File: config.mk
export PLATFORM = ihp-sg13g2
export DESIGN_NAME = align_pipe
export DESIGN_NICKNAME = d
export VERILOG_FILES = /design/src/rtl/align_pipe.sv
export SDC_FILE = /design/constraint.sdc
export NUM_CORES = 1
export LEC_CHECK = 0
export BUFFER_PORTS_ARGS = -buffer_cell sg13g2_buf_1
export CORE_ASPECT_RATIO = 1.75
export CORE_MARGIN = 20
export CORE_UTILIZATION = 60
export CTS_CLUSTER_DIAMETER = 80
export CTS_CLUSTER_SIZE = 7
export DETAILED_ROUTE_END_ITERATION = 8
export GPL_ROUTABILITY_DRIVEN = 0
export PLACE_DENSITY = 0.85
export SLEW_MARGIN = 20
export SYNTH_ARGS = -nofsm -noshare
export SYNTH_HDL_FRONTEND = slang
export SYNTH_SLANG_ARGS = --single-unit
File: constraint.sdc
create_clock -name clk -period 4.59 [get_ports clk]
set_clock_uncertainty 0.1 [all_clocks]
set_input_delay 0.918 -clock clk [delete_from_list [all_inputs] [get_ports clk]]
set_output_delay 0.918 -clock clk [all_outputs]
set_load 0.01 [all_outputs]
File: src/rtl/align_pipe.sv
// Two-stage floating-point operand alignment: S1 orders the operands by magnitude,
// S2 right-shifts the smaller mantissa by the exponent gap with sticky folding.
module align_pipe #(
    parameter int EXP_W = 8,
    parameter int MAN_W = 28
) (
    input  logic                   clk,
    input  logic                   rst_n,
    input  logic                   in_valid,
    output logic                   in_ready,
    input  logic [EXP_W+MAN_W:0]   num_a,
    input  logic [EXP_W+MAN_W:0]   num_b,
    input  logic                   flush,
    output logic                   out_valid,
    input  logic                   out_ready,
    output logic                   swap,
    output logic                   s_max,
    output logic                   s_min,
    output logic                   eff_sub,
    output logic [EXP_W-1:0]       e_max,
    output logic [MAN_W-1:0]       m_max,
    output logic [MAN_W-1:0]       m_align
);
    localparam int SH_W = $clog2(MAN_W + 1);
    localparam logic [SH_W-1:0] SH_MAX = SH_W'(MAN_W);

    function automatic logic [SH_W-1:0] clamp_shift(input logic [EXP_W-1:0] diff);
        if (32'(diff) >= 32'(MAN_W))
            return SH_MAX;
        return SH_W'(diff);
    endfunction

    // Bits pushed off the bottom collapse into bit 0 so rounding still sees them.
    function automatic logic [MAN_W-1:0] sticky_shift(input logic [MAN_W-1:0] m,
                                                      input logic [SH_W-1:0]  sh);
        logic [MAN_W-1:0] mask;
        logic [MAN_W-1:0] r;
        if (sh >= SH_MAX)
            return {{(MAN_W-1){1'b0}}, |m};
        mask = ~({MAN_W{1'b1}} << sh);
        r    = m >> sh;
        r[0] = r[0] | (|(m & mask));
        return r;
    endfunction

    logic                 sa, sb;
    logic [EXP_W-1:0]     ea, eb;
    logic [MAN_W-1:0]     ma, mb;
    logic                 swap_c;
    logic [EXP_W-1:0]     diff_c;

    assign sa = num_a[EXP_W+MAN_W];
    assign sb = num_b[EXP_W+MAN_W];
    assign ea = num_a[EXP_W+MAN_W-1:MAN_W];
    assign eb = num_b[EXP_W+MAN_W-1:MAN_W];
    assign ma = num_a[MAN_W-1:0];
    assign mb = num_b[MAN_W-1:0];

    assign swap_c = !((ea > eb) || ((ea == eb) && (ma >= mb)));
    assign diff_c = swap_c ? (eb - ea) : (ea - eb);

    logic                 vld_p1, vld_p2;
    logic                 swap_p1, s_max_p1, s_min_p1, eff_sub_p1;
    logic [EXP_W-1:0]     e_max_p1;
    logic [MAN_W-1:0]     m_max_p1, m_min_p1;
    logic [SH_W-1:0]      sh_p1;
    logic                 swap_p2, s_max_p2, s_min_p2, eff_sub_p2;
    logic [EXP_W-1:0]     e_max_p2;
    logic [MAN_W-1:0]     m_max_p2, m_align_p2;

    logic s2_free, s1_adv, accept;

    assign s2_free  = !vld_p2 || out_ready;
    assign s1_adv   = vld_p1 && s2_free;
    assign in_ready = !flush && (!vld_p1 || s2_free);
    assign accept   = in_valid && in_ready;

    always_ff @(posedge clk or negedge rst_n) begin
        if (!rst_n) begin
            vld_p1 <= 1'b0;
            vld_p2 <= 1'b0;
        end else if (flush) begin
            vld_p1 <= 1'b0;
            vld_p2 <= 1'b0;
        end else begin
            if (!vld_p1 || s2_free)
                vld_p1 <= in_valid;
            if (s2_free)
                vld_p2 <= vld_p1;
        end
    end

    // S1: magnitude compare and clamped exponent gap
    always_ff @(posedge clk or negedge rst_n) begin
        if (!rst_n) begin
            swap_p1    <= 1'b0;
            s_max_p1   <= 1'b0;
            s_min_p1   <= 1'b0;
            eff_sub_p1 <= 1'b0;
            e_max_p1   <= '0;
            m_max_p1   <= '0;
            m_min_p1   <= '0;
            sh_p1      <= '0;
        end else if (accept) begin
            swap_p1    <= swap_c;
            s_max_p1   <= swap_c ? sb : sa;
            s_min_p1   <= swap_c ? sa : sb;
            eff_sub_p1 <= sa ^ sb;
            e_max_p1   <= swap_c ? eb : ea;
            m_max_p1   <= swap_c ? mb : ma;
            m_min_p1   <= swap_c ? ma : mb;
            sh_p1      <= clamp_shift(diff_c);
        end
    end

    // S2: alignment shift
    always_ff @(posedge clk or negedge rst_n) begin
        if (!rst_n) begin
            swap_p2    <= 1'b0;
            s_max_p2   <= 1'b0;
            s_min_p2   <= 1'b0;
            eff_sub_p2 <= 1'b0;
            e_max_p2   <= '0;
            m_max_p2   <= '0;
            m_align_p2 <= '0;
        end else if (s1_adv) begin
            swap_p2    <= swap_p1;
            s_max_p2   <= s_max_p1;
            s_min_p2   <= s_min_p1;
            eff_sub_p2 <= eff_sub_p1;
            e_max_p2   <= e_max_p1;
            m_max_p2   <= m_max_p1;
            m_align_p2 <= sticky_shift(m_min_p1, sh_p1);
        end
    end

    assign out_valid = vld_p2;
    assign swap      = swap_p2;
    assign s_max     = s_max_p2;
    assign s_min     = s_min_p2;
    assign eff_sub   = eff_sub_p2;
    assign e_max     = e_max_p2;
    assign m_max     = m_max_p2;
    assign m_align   = m_align_p2;
endmodule
==> qor.log, run 1 <==
qor: drt.routed_wire_length_per_instance 29.34 µm
qor: setup_path.end_point_of_the_critical_path m_min_p1[9]
qor: logic_synthesis.post-synth-top-count-cell sg13g2_mux2_1
qor: finish.antenna-diode-count 0
qor: clock_network.root_buffer sg13g2_buf_8
qor: logic_synthesis.synth_fp_nets 970
qor: setup_path.critical-path-max-stage-delay 0.23 ns
qor: drt.drt_first_iter_violations 592
qor: sta.timing.setup.tns 0 ns
qor: clock_network.worst_setup_hold_path_clk_slew 0.02 ns
qor: clock_network.numCtsBuffers 49
qor: logic_synthesis.netlist.top_cell.by_area sg13g2_dfrbpq_1
qor: floorplanning.boundaryPins 149
qor: logic_synthesis.synth.cell_area 0.01583 mm²
qor: power.total_power 0.004558 W
qor: placed_design.dp.final_hpwl 25.83 mm
qor: floorplanning.rows 56
qor: drt.metal3_wirelength 13.25 mm
qor: drt.detailroute.wirelength.metal4 1.859 mm
qor: clock_network.post_cts.repair.setup_buffers 0
qor: floorplanning.die_x 162.8 µm
qor: floorplanning.floorplan.initialDensity 61.11%
qor: logic_synthesis.syn_avg_cell_area 17.77 µm²
qor: status.outcome finished, violations left
qor: sta.fanout_violations 1
qor: setup_path.r2r_path_start sh_p1[0]
qor: drt.detail_route.wirelength 33.06 mm
qor: logic_synthesis.synth_top_cells_by_area sg13g2_dfrbpq_1 44%, sg13g2_mux2_1 25%, sg13g2_o21ai_1 5.1%, sg13g2_nand2_1 2.8%, sg13g2_a21oi_1 2.5%
qor: setup_path.cpMaxStageDelayCell sg13g2_and3_1
qor: setup_path.timing.critical_path.cells buf_1 -> xor2_1 -> nor4_1 -> and3_1 -> and4_1 -> o21ai_1 -> a21oi_2 -> buf_2 -> buf_2 -> buf_1 -> buf_1 -> mux2_1 -> mux2_1
qor: power.internal_power 0.003531 W
qor: grt.global_route.overflow_total 0
qor: logic_synthesis.synth_warnings 1
qor: drt.drcViolationCount 0
qor: drt.routed_via_density 6.645
qor: grt.largest_net_degree_at_the_start_of_global_routing 17
qor: floorplanning.coreArea 0.02591 mm²
qor: run.drv_cap 0
qor: power.power.switching 0.001027 W
qor: floorplanning.tap_cells 0
qor: setup_path.critical_path.max_fanout 8
qor: power.worst_ir_drop_vdd 3.070 mV
qor: power.power_frac_comb 19.7%
qor: logic_synthesis.synth.yosys.seq_area_share 44.25%
qor: drt.route.vias.total 7489
qor: grt.vias_in_the_first_global_route 7296
qor: setup_path.cp_common_cell sg13g2_buf_1
qor: power.power.switching_fraction 22.53%
qor: sta.period_share 67.76%
qor: sta.relative_slew_slack 85.33%
qor: grt.grt_antenna_before_repair 0
qor: logic_synthesis.yosys.area.top_type_share 44.25%
qor: finish.synthToLayoutAreaGrowth 17.53%
qor: setup_path.crit_required 4.73 ns
qor: clock_network.cts_sinks 143
qor: drt.ant_nets 0
qor: power.power.density_cell_area 244.9 mW/mm²
qor: logic_synthesis.postSynth.topFlopCell sg13g2_dfrbpq_1
qor: placed_design.port_buffers 148
qor: placed_design.placed_cell_area 0.01702 mm²
qor: logic_synthesis.yosys_register_bits 143
qor: finish.stdcell_area 0.01861 mm²
qor: drt.wl_metal2 17.92 mm
qor: grt.globalRouteTotalUtil 10.77%
qor: sta.finalHoldViolations 0
qor: sta.timing.hold.ws 0.1769 ns
qor: finish.final_nets 1193
qor: setup_path.cp_data_arrival_time 3.25 ns
qor: logic_synthesis.netlist-cell-type-count 31
qor: finish.final_core_util 71.82%
qor: drt.detail_route.first_pass.iterations 4
qor: setup_path.worstSetupStartpoint num_b[26]
qor: power.power.static_leakage 596.8 nW
qor: clock_network.cts.htree.levels 5
qor: sta.setup_repair_after_global_routing_missed_its_margin no
qor: clock_network.cts_hold_buffers 0
qor: setup_path.crit-reg2reg-capture m_align[0]
qor: power.pwr-share-seq 47.4%
qor: floorplanning.dieArea 0.04149 mm²
qor: finish.layout-drive-gt1-share 4.880%
qor: sta.fmax 321.5 MHz
qor: clock_network.cts_repair_resize_count 0
qor: setup_path.worst_setup_path_start_kind input pin
qor: power.clkPwrFrac 32.8%
qor: logic_synthesis.synth_cell_count_leaders 222 x sg13g2_mux2_1, 143 x sg13g2_dfrbpq_1, 89 x sg13g2_o21ai_1
qor: sta.finalMaxSlewViolations 0
qor: grt.grt_first_pass_wirelength 50.90 mm
qor: clock_network.clock_tree_buffer_depth 3
qor: logic_synthesis.postSynthCellCount 891
qor: sta.min_period 3.110 ns
qor: finish.fillCellCount 1124
qor: sta.tightest_slew 0.3678 ns
qor: sta.final-setup-viol-count 0
qor: min_path.worst_hold_path_type reg2reg
qor: clock_network.tritoncts built
qor: status.failed_checks fanout limit
qor: clock_network.clk_latency 0.37 ns
qor: floorplanning.chipHeight 254.9 µm
qor: setup_path.r2r_setup_slk 2.38 ns
qor: setup_path.timing.reg2reg.worst_path_depth 12
qor: setup_path.setup.worst_path.class in2reg
qor: setup_path.setup.worst_path.end_class register
worst min-delay path by stage:
| stage | start | end | cells past startpoint |
|---|---|---|---|
| after floorplan | eff_sub_p1 | eff_sub_p1 | 2 |
| after global placement | eff_sub_p1 | eff_sub_p1 | 2 |
| after detailed placement | m_align[22] | m_align[22] | 2 |
| after CTS | m_align[22] | m_align[22] | 2 |
| after global routing | m_align[22] | m_align[22] | 2 |
| final | m_align[10] | m_align[10] | 2 |
final cells by class:
type / instances / area, µm² / share of cell area [%]
Sequential cell: 143 / 7005 / 37.65
Clock inverter: 15 / 81.65 / 0.4388
Clock buffer: 49 / 1504 / 8.083
Inverter: 39 / 212.3 / 1.141
Multi-Input combinational cell: 648 / 8109 / 43.57
Timing Repair Buffer: 233 / 1696 / 9.117
power groups by stage:
stage | registers (W) | clock network (W) | logic [W]
2_1_floorplan | 0.00215 | 0 | 0.000619
3_3_place_gp | 0.00217 | 0 | 0.000872
3_5_place_dp | 0.00217 | 0 | 0.000890
4_1_cts | 0.00217 | 0.00150 | 0.000899
5_1_grt | 0.00219 | 0.00156 | 0.000980
6_report | 0.00216 | 0.00150 | 0.000900
critical path, delay by kind of cell:
kind,cells,cell delay [ns]
buffers and inverters,5,0.88
and+or+nand+nor,3,0.68
muxes,2,0.33
AOI/OAI and AO/OA,2,0.31
xor gates and xnor gates,1,0.12
layout by cell type, fill, tap and decap left out, types with 27 or more instances in the layout:
cell               n
sg13g2_buf_1     230
sg13g2_mux2_1    222
sg13g2_dfrbpq_1  143
sg13g2_o21ai_1    89
sg13g2_nand2_1    60
sg13g2_inv_1      54
sg13g2_a21oi_1    44
sg13g2_nor2b_1    37
sg13g2_nor2_1     34
sg13g2_buf_8      33
sg13g2_nand2b_1   27
stage by stage:
step / cells / worst slack (ns)
2_1_floorplan: 891 / 2.065
3_3_place_gp: 1063 / 1.251
3_5_place_dp: 1063 / 1.190
4_1_cts: 1127 / 1.540
5_1_grt: 1127 / 1.354
6_report: 1127 / 1.480
flip-flops by register name (all words and copies together) (netlist names):
signal      cells
m_align        28
eff_sub         1
eff_sub_p1      1
s_max_p1        1
vld_p1          1
s_max           1
out_valid       1
m_max_p1       28
e_max           8
s_min_p1        1
s_min           1
sh_p1           5
e_max_p1        8
m_max          28
m_min_p1       28
swap_p1         1
swap            1
layer usage:
layer / share of wire, % / vias to the layer above / GRT usage [%]
Metal1: - / 3716 / -
Metal5: 0.094 / - / 0
Metal3: 40 / 316 / 14.91
Metal2: 54 / 3453 / 29.48
Metal4: 5.6 / 4 / 0.3480
kinds of logic after synthesis:
group | share of synthesized area [%]
buffers and inverters | 4.538
xor gates and xnor gates | 2.659
and+or+nand+nor | 12.19
DFF | 44.25
muxes | 25.68
AOI/OAI and AO/OA | 10.68
No activity file was read; power rests on OpenSTA's default activity.
==> inputs of run 2 (changes only) <==
--- a/config.mk
+++ b/config.mk
@@ -5,15 +5,16 @@
 export SDC_FILE = /design/constraint.sdc
 export NUM_CORES = 1
 export LEC_CHECK = 0
+export ABC_AREA = 1
 export BUFFER_PORTS_ARGS = -buffer_cell sg13g2_buf_1
 export CORE_ASPECT_RATIO = 1.75
 export CORE_MARGIN = 20
-export CORE_UTILIZATION = 60
+export CORE_UTILIZATION = 58
 export CTS_CLUSTER_DIAMETER = 80
 export CTS_CLUSTER_SIZE = 7
 export DETAILED_ROUTE_END_ITERATION = 8
 export GPL_ROUTABILITY_DRIVEN = 0
-export PLACE_DENSITY = 0.85
+export PLACE_DENSITY = 0.83
 export SLEW_MARGIN = 20
 export SYNTH_ARGS = -nofsm -noshare
 export SYNTH_HDL_FRONTEND = slang
==> constraint.sdc (replaced) <==
create_clock -name clk -period 3.05 [get_ports clk]
set_clock_uncertainty 0.1 [all_clocks]
set_input_delay 0.61 -clock clk [delete_from_list [all_inputs] [get_ports clk]]
set_output_delay 0.61 -clock clk [all_outputs]
set_load 0.01 [all_outputs]
==> run 2 against run 1 <==
The flow still finishes with violations (fanout limit). Global-route usage up 0.58 points. Combinational power up 16%. First-iteration DRC count up 29%. Register-to-register slack worse by 1.2 ns. Critical path depth up 12. Critical endpoint is now m_max_p1[2]. Highest routed layer unchanged.
==> qor.log, run 2 <==
qor: clock_network.root_buffer sg13g2_buf_8
qor: grt.vias_in_the_first_global_route 8357
qor: logic_synthesis.postSynthCellCount 1179
qor: clock_network.cts.htree.levels 5
qor: setup_path.timing.reg2reg.worst_path_depth 10
qor: sta.fanout_violations 1
qor: min_path.worst_hold_path.endpoint m_align[11]
qor: clock_network.clk_latency 0.37 ns
qor: clock_network.cts_repair_resize_count 0
qor: logic_synthesis.synth_top_cells_by_area sg13g2_dfrbpq_1 45%, sg13g2_o21ai_1 13%, sg13g2_a21oi_1 8.3%, sg13g2_inv_1 6.7%, sg13g2_nand2_1 5.5%
qor: setup_path.r2r_setup_slk 1.16 ns
qor: setup_path.stages_on_the_worst_setup_path 25
qor: grt.globalRouteTotalUtil 11.35%
qor: placed_design.placed_cell_area 0.01698 mm²
qor: grt.largest_net_degree_at_the_start_of_global_routing 17
qor: logic_synthesis.post-synth-top-count-cell sg13g2_o21ai_1
qor: drt.drcViolationCount 0
qor: setup_path.setup.worst_path.class in2reg
qor: sta.final-setup-viol-count 0
qor: grt.grt_antenna_before_repair 0
qor: grt.global_route.overflow_total 0
qor: finish.final_nets 1509
qor: setup_path.worst_setup_path_start_kind input pin
qor: logic_synthesis.synth_warnings 1
qor: setup_path.worstSetupStartpoint num_b[3]
qor: placed_design.port_buffers 148
qor: floorplanning.die_x 163.9 µm
qor: logic_synthesis.yosys.area.top_type_share 44.94%
qor: clock_network.clock_tree_buffer_depth 3
qor: clock_network.cts_sinks 143
qor: finish.ff_latch_area 0.007005 mm²
qor: finish.area_taken_by_multi_input_logic_gates 0.006866 mm²
qor: logic_synthesis.syn_avg_cell_area 13.22 µm²
qor: clock_network.worst_setup_hold_path_clk_slew 0.02 ns
qor: setup_path.cp_common_cell sg13g2_nand2_2
qor: min_path.worst_hold_path_type reg2reg
qor: drt.routed_wire_length_per_instance 24.50 µm
qor: setup_path.critical_path.top_delay_family simple AND/OR/NAND/NOR gates
qor: setup_path.critical_path.max_fanout 8
qor: floorplanning.floorplan.initialDensity 59.70%
qor: setup_path.critical-path-max-stage-delay 0.19 ns
qor: finish.final_core_util 71.10%
qor: power.power.density_cell_area 338.7 mW/mm²
qor: setup_path.setup.worst_path.end_class register
qor: logic_synthesis.synth.yosys.seq_area_share 44.94%
qor: finish.layout_commonest_cell sg13g2_buf_1
qor: drt.route.vias.total 8973
qor: sta.min_period 2.358 ns
qor: floorplanning.dieArea 0.04211 mm²
qor: logic_synthesis.postSynth.topFlopCell sg13g2_dfrbpq_1
qor: floorplanning.chipHeight 256.9 µm
qor: finish.stdcell_area 0.01856 mm²
qor: finish.antenna-diode-count 0
qor: sta.setup_repair_after_global_routing_missed_its_margin no
qor: setup_path.cp.buffers_inverters 5
qor: min_path.worstHoldStart m_align[11]
qor: logic_synthesis.yosys_register_bits 143
qor: setup_path.r2r_path_start sh_p1[3]
qor: finish.layout-drive-gt1-share 7.762%
qor: clock_network.cts_hold_buffers 0
qor: logic_synthesis.synth.cell_area 0.01559 mm²
qor: sta.tightest_slew 0.3712 ns
qor: finish.final_cells 1443
qor: floorplanning.boundaryPins 149
qor: sta.relative_slew_slack 85.20%
qor: logic_synthesis.netlist-cell-type-count 31
qor: sta.period_share 77.30%
qor: setup_path.cp_data_arrival_time 2.49 ns
qor: placed_design.post-place-cells 1379
qor: finish.synthToLayoutAreaGrowth 19.09%
qor: clock_network.numCtsBuffers 49
qor: logic_synthesis.netlist.top_cell.by_area sg13g2_dfrbpq_1
qor: floorplanning.tap_cells 0
qor: sta.finalMaxSlewViolations 0
qor: sta.fmax 424.2 MHz
qor: drt.drt_first_iter_violations 762
qor: min_path.min_delay_path_depth 2
qor: drt.routed_via_density 6.218
qor: clock_network.post_cts.repair.setup_buffers 0
qor: drt.ant_nets 0
qor: run.drv_cap 0
qor: sta.finalHoldViolations 0
qor: finish.fillCellCount 1247
qor: power.power.static_leakage 590.9 nW
qor: floorplanning.coreArea 0.02611 mm²
qor: status.outcome finished, violations left
qor: floorplanning.rows 56
qor: logic_synthesis.synth_cell_count_leaders 219 x sg13g2_o21ai_1, 192 x sg13g2_inv_1, 143 x sg13g2_a21oi_1, 143 x sg13g2_dfrbpq_1, 118 x sg13g2_nand2_1
qor: grt.grt_first_pass_wirelength 54.69 mm
qor: placed_design.dp.final_hpwl 28.49 mm
qor: setup_path.cpMaxStageDelayCell sg13g2_buf_1
qor: power.worst_ir_drop_vdd 10.26 mV
qor: setup_path.crit_required 3.18 ns
qor: finish.layout_common_cells 262 x sg13g2_buf_1, 219 x sg13g2_o21ai_1, 207 x sg13g2_inv_1
qor: clock_network.tritoncts built
qor: sta.timing.setup.tns 0 ns
qor: status.failed_checks fanout limit
qor: setup_path.crit-reg2reg-capture m_align[0]
qor: drt.detail_route.wirelength 35.35 mm
qor: logic_synthesis.synth_fp_nets 1258
qor: drt.detail_route.first_pass.iterations 5
## run 2: worst reg2reg max path, stage delays in order, from the launching register on
cell and delay (ns):
sg13g2_dfrbpq_1 0.24, sg13g2_nor2_1 0.30, sg13g2_inv_1 0.16, sg13g2_nor2_1 0.21, sg13g2_inv_1 0.10, sg13g2_o21ai_1 0.07
sg13g2_nand4_1 0.13, sg13g2_nor4_1 0.17, sg13g2_nand2_1 0.15, sg13g2_nor2_1 0.09, sg13g2_a22oi_1 0.06
## run 2: cell type report
cell class / instances / share of cell area, %
clock inverter: 15 / 0.4398
sequential: 143 / 37.73
multi-input combinational: 762 / 36.98
inverter: 208 / 6.274
clock buffer: 49 / 8.102
timing repair buffer: 266 / 10.47
## run 2: metrics by stage
stage	power [W]	setup WS [ns]	hold WS, ns
floorplan	0.003657	0.9598	0.1676
global placement	0.004010	0.4803	0.1761
detailed placement	0.004039	0.4104	0.1800
CTS	0.006294	0.7357	0.1871
global route	0.006534	0.5337	0.1978
finish	0.006288	0.6925	0.1831
## run 2: how the worst max path moves through the flow
stage                   end  slack (ns)
2_1_floorplan  m_max_p1[11]        0.96
5_1_grt            sh_p1[1]        0.53
4_1_cts         m_max_p1[2]        0.74
3_3_place_gp       sh_p1[1]        0.48
3_5_place_dp       sh_p1[1]        0.41
6_report        m_max_p1[2]        0.69
## run 2: power by group
part / internal [W] / switching [W]
clock network: 0.00157 / 0.000679
logic: 0.000347 / 0.000689
registers: 0.00290 / 0.0000997
total: 0.00482 / 0.00147
## run 2: kinds of logic (layout without fill, tap and decap cells)
family                 after synthesis  count (layout)  synth area share (%)
flip-flops                         143             143                 44.94
buffers and inverters              274             538                 11.02
AO/OA/AOI/OAI                      426             426                 26.04
XOR/XNOR                             4               4                0.3725
multiplexers                         4               4                0.4656
AND/OR/NAND/NOR                    328             328                 17.16
## run 2: per-layer routing
layer   routed length, µm  vias up  GRT usage (%)
Metal4               3069        4          1.123
Metal5                 10        -              0
Metal3              14510      448          16.07
Metal2              17760     4002          29.78
Metal1                  -     4519              -
==> inputs of run 3 (changes only) <==
--- a/config.mk
+++ b/config.mk
@@ -9,12 +9,12 @@
 export BUFFER_PORTS_ARGS = -buffer_cell sg13g2_buf_1
 export CORE_ASPECT_RATIO = 1.75
 export CORE_MARGIN = 20
-export CORE_UTILIZATION = 58
+export CORE_UTILIZATION = 52
 export CTS_CLUSTER_DIAMETER = 80
 export CTS_CLUSTER_SIZE = 7
 export DETAILED_ROUTE_END_ITERATION = 8
 export GPL_ROUTABILITY_DRIVEN = 0
-export PLACE_DENSITY = 0.83
+export PLACE_DENSITY = 0.78
 export SLEW_MARGIN = 20
 export SYNTH_ARGS = -nofsm -noshare
 export SYNTH_HDL_FRONTEND = slang
==> constraint.sdc (replaced) <==
create_clock -name clk -period 1.9 [get_ports clk]
set_clock_uncertainty 0.1 [all_clocks]
set_input_delay 0.38 -clock clk [delete_from_list [all_inputs] [get_ports clk]]
set_output_delay 0.38 -clock clk [all_outputs]
set_load 0.01 [all_outputs]
==> run 3 against run 2 <==
The flow still finishes with violations (fanout limit). Combinational power increased by 79%. Global-route usage decreased by 0.38 points. Sequential power increased by 61%. Critical path type unchanged. Highest routed layer unchanged.
==> qor.log, run 3 (synthesis gave the netlist of run 2 again) <==
qor: clock_network.cts_hold_buffers 0
qor: min_path.worst_hold_path_type in2reg
qor: clock_network.cts.htree.levels 5
qor: floorplanning.dieArea 0.04598 mm²
qor: setup_path.crit-reg2reg-capture m_align[0]
qor: power.power.switching_fraction 23.58%
qor: sta.finalMaxSlewViolations 0
qor: floorplanning.boundaryPins 149
qor: finish.final_nets 1695
qor: clock_network.clk_latency 0.37 ns
qor: clock_network.root_buffer sg13g2_buf_8
qor: drt.routed_wire_length_per_instance 23.29 µm
qor: placed_design.port_buffers 148
qor: status.outcome finished, violations left
qor: drt.drt_first_iter_violations 674
qor: finish.final_cells 1629
qor: power.pwr-share-seq 46.7%
qor: drt.ant_nets 0
qor: min_path.min_delay_path_depth 2
qor: sta.tightest_slew 0.3482 ns
qor: min_path.worstHoldStart flush
qor: grt.largest_net_degree_at_the_start_of_global_routing 17
qor: setup_path.r2r_path_start sh_p1[0]
qor: grt.grt_antenna_before_repair 0
qor: power.power.switching 0.002432 W
qor: sta.relative_slew_slack 86.11%
qor: run.drv_cap 0
qor: clock_network.tritoncts built
qor: sta.period_share 98.39%
qor: drt.detail_route.wirelength 37.94 mm
qor: clock_network.numCtsBuffers 49
qor: power.worst_ir_drop_vdd 7.121 mV
qor: sta.fmax 534.9 MHz
qor: setup_path.timing.reg2reg.worst_path_depth 14
qor: sta.final-setup-viol-count 0
qor: drt.routed_via_density 5.935
qor: finish.layout-drive-gt1-share 10.80%
qor: sta.min_period 1.869 ns
qor: power.power.density_cell_area 507.5 mW/mm²
qor: drt.route.vias.total 9668
qor: grt.global_route.overflow_total 0
qor: placed_design.post-place-cells 1560
qor: status.failed_checks fanout limit
qor: setup_path.critical_path.max_fanout 6
qor: setup_path.cp_data_arrival_time 2.01 ns
qor: power.internal_power 0.007881 W
qor: min_path.worst_hold_path.endpoint out_valid
qor: finish.layout_common_cells 402 x sg13g2_buf_1, 219 x sg13g2_o21ai_1, 207 x sg13g2_inv_1
qor: clock_network.cts_sinks 143
qor: floorplanning.coreArea 0.02912 mm²
qor: sta.finalHoldViolations 0
qor: placed_design.dp.final_hpwl 30.54 mm
qor: floorplanning.tap_cells 0
qor: clock_network.clock_tree_buffer_depth 3
qor: power.power_frac_comb 18.1%
qor: grt.vias_in_the_first_global_route 8843
qor: power.power.static_leakage 686.8 nW
qor: finish.synthToLayoutAreaGrowth 30.37%
qor: setup_path.r2r_setup_slk 0.17 ns
qor: drt.drcViolationCount 0
qor: floorplanning.die_x 170.9 µm
qor: power.clkPwrFrac 35.2%
qor: finish.antenna-diode-count 0
qor: sta.fanout_violations 1
qor: setup_path.worst_setup_path_start_kind input pin
qor: setup_path.setup.worst_path.end_class register
qor: finish.layout_commonest_cell sg13g2_buf_1
qor: setup_path.crit_required 2.04 ns
qor: grt.grt_first_pass_wirelength 57.94 mm
qor: setup_path.setup.worst_path.class in2reg
qor: floorplanning.chipHeight 269.1 µm
qor: floorplanning.floorplan.initialDensity 53.54%
qor: floorplanning.rows 59
qor: drt.detail_route.first_pass.iterations 5
qor: clock_network.worst_setup_hold_path_clk_slew 0.03 ns
qor: power.total_power 0.01031 W
qor: grt.globalRouteTotalUtil 10.97%
## run 3: cell count changes in the layout (fill, tap and decap cells not counted), sizes merged
cell	change
buf	+186
## run 3: final cells by class
| class | instances | area [µm²] |
|---|---|---|
| repair buffers | 452 | 3629 |
| flip-flops and latches | 143 | 7005 |
| clock inverters | 15 | 81.65 |
| fillers | 1434 | 8794 |
| clock buffers | 49 | 1504 |
| multi-input cells | 762 | 6938 |
| inverters | 208 | 1165 |
## run 3: timing repair
action	CTS	global route
setup buffers	0	5
setup endpoints to repair	0	26
gates resized for setup	0	25
## run 3: routing by layer
metal	track usage, %	routed length (µm)	vias to the layer above
Metal1	-	-	4901
Metal2	29.93	19940	4263
Metal3	14.61	14400	502
Metal4	1.062	3595	2
Metal5	0	2	-
## run 3: metrics by stage
stage | instance area, µm² | worst slack, ns | setup TNS [ns] | hold slack [ns] | utilization [%]
2_1_floorplan | 15590 | 0.03980 | 0 | 0.1676 | -
3_3_place_gp | 18610 | -0.2402 | -11.45 | 0.1763 | 63.90
3_5_place_dp | 18610 | -0.2958 | -15.84 | 0.1806 | 63.90
4_1_cts | 20190 | 0.05284 | 0 | 0.05678 | 69.35
5_1_grt | 20320 | -0.03907 | -0.1093 | 0.04415 | 69.80
6_report | 20320 | 0.03063 | 0 | 0.06932 | 69.80
## run 3: how the worst max path moves through the flow
stage               cells past startpoint  slack [ns]           end  startpoint
floorplan                              24        0.04  m_max_p1[11]    num_b[1]
global placement                       27       -0.24      sh_p1[1]    num_b[3]
detailed placement                     27       -0.30      sh_p1[1]    num_b[3]
CTS                                    25        0.05      sh_p1[1]    num_b[3]
global route                           19       -0.04      sh_p1[1]   num_b[18]
finish                                 19        0.03      sh_p1[1]   num_b[18]
## run 3: critical path: stages
cell and delay [ns]:
sg13g2_buf_1 0.06, sg13g2_inv_1 0.04, sg13g2_a22oi_1 0.10, sg13g2_nand4_1 0.17
sg13g2_a21oi_2 0.09, sg13g2_nand2_2 0.07, sg13g2_nor3_2 0.14, sg13g2_nand2_2 0.08
sg13g2_nand2_2 0.04, sg13g2_nand2_2 0.04, sg13g2_nand2_2 0.05, sg13g2_nand2_2 0.14
sg13g2_buf_8 0.13, sg13g2_nand2_2 0.04, sg13g2_nand3_1 0.11, sg13g2_nand2_2 0.06
sg13g2_nand3_1 0.12, sg13g2_nand3_1 0.08, sg13g2_nand2_1 0.06
## run 3: power by group through the flow
| stage | registers, W | clock network (W) | logic (W) |
|---|---|---|---|
| finish | 0.00482 | 0.00363 | 0.00186 |
| global route | 0.00486 | 0.00379 | 0.00207 |
| CTS | 0.00482 | 0.00364 | 0.00184 |
| detailed placement | 0.00485 | 0 | 0.00182 |
| global placement | 0.00484 | 0 | 0.00178 |
| floorplan | 0.00486 | 0 | 0.00101 |
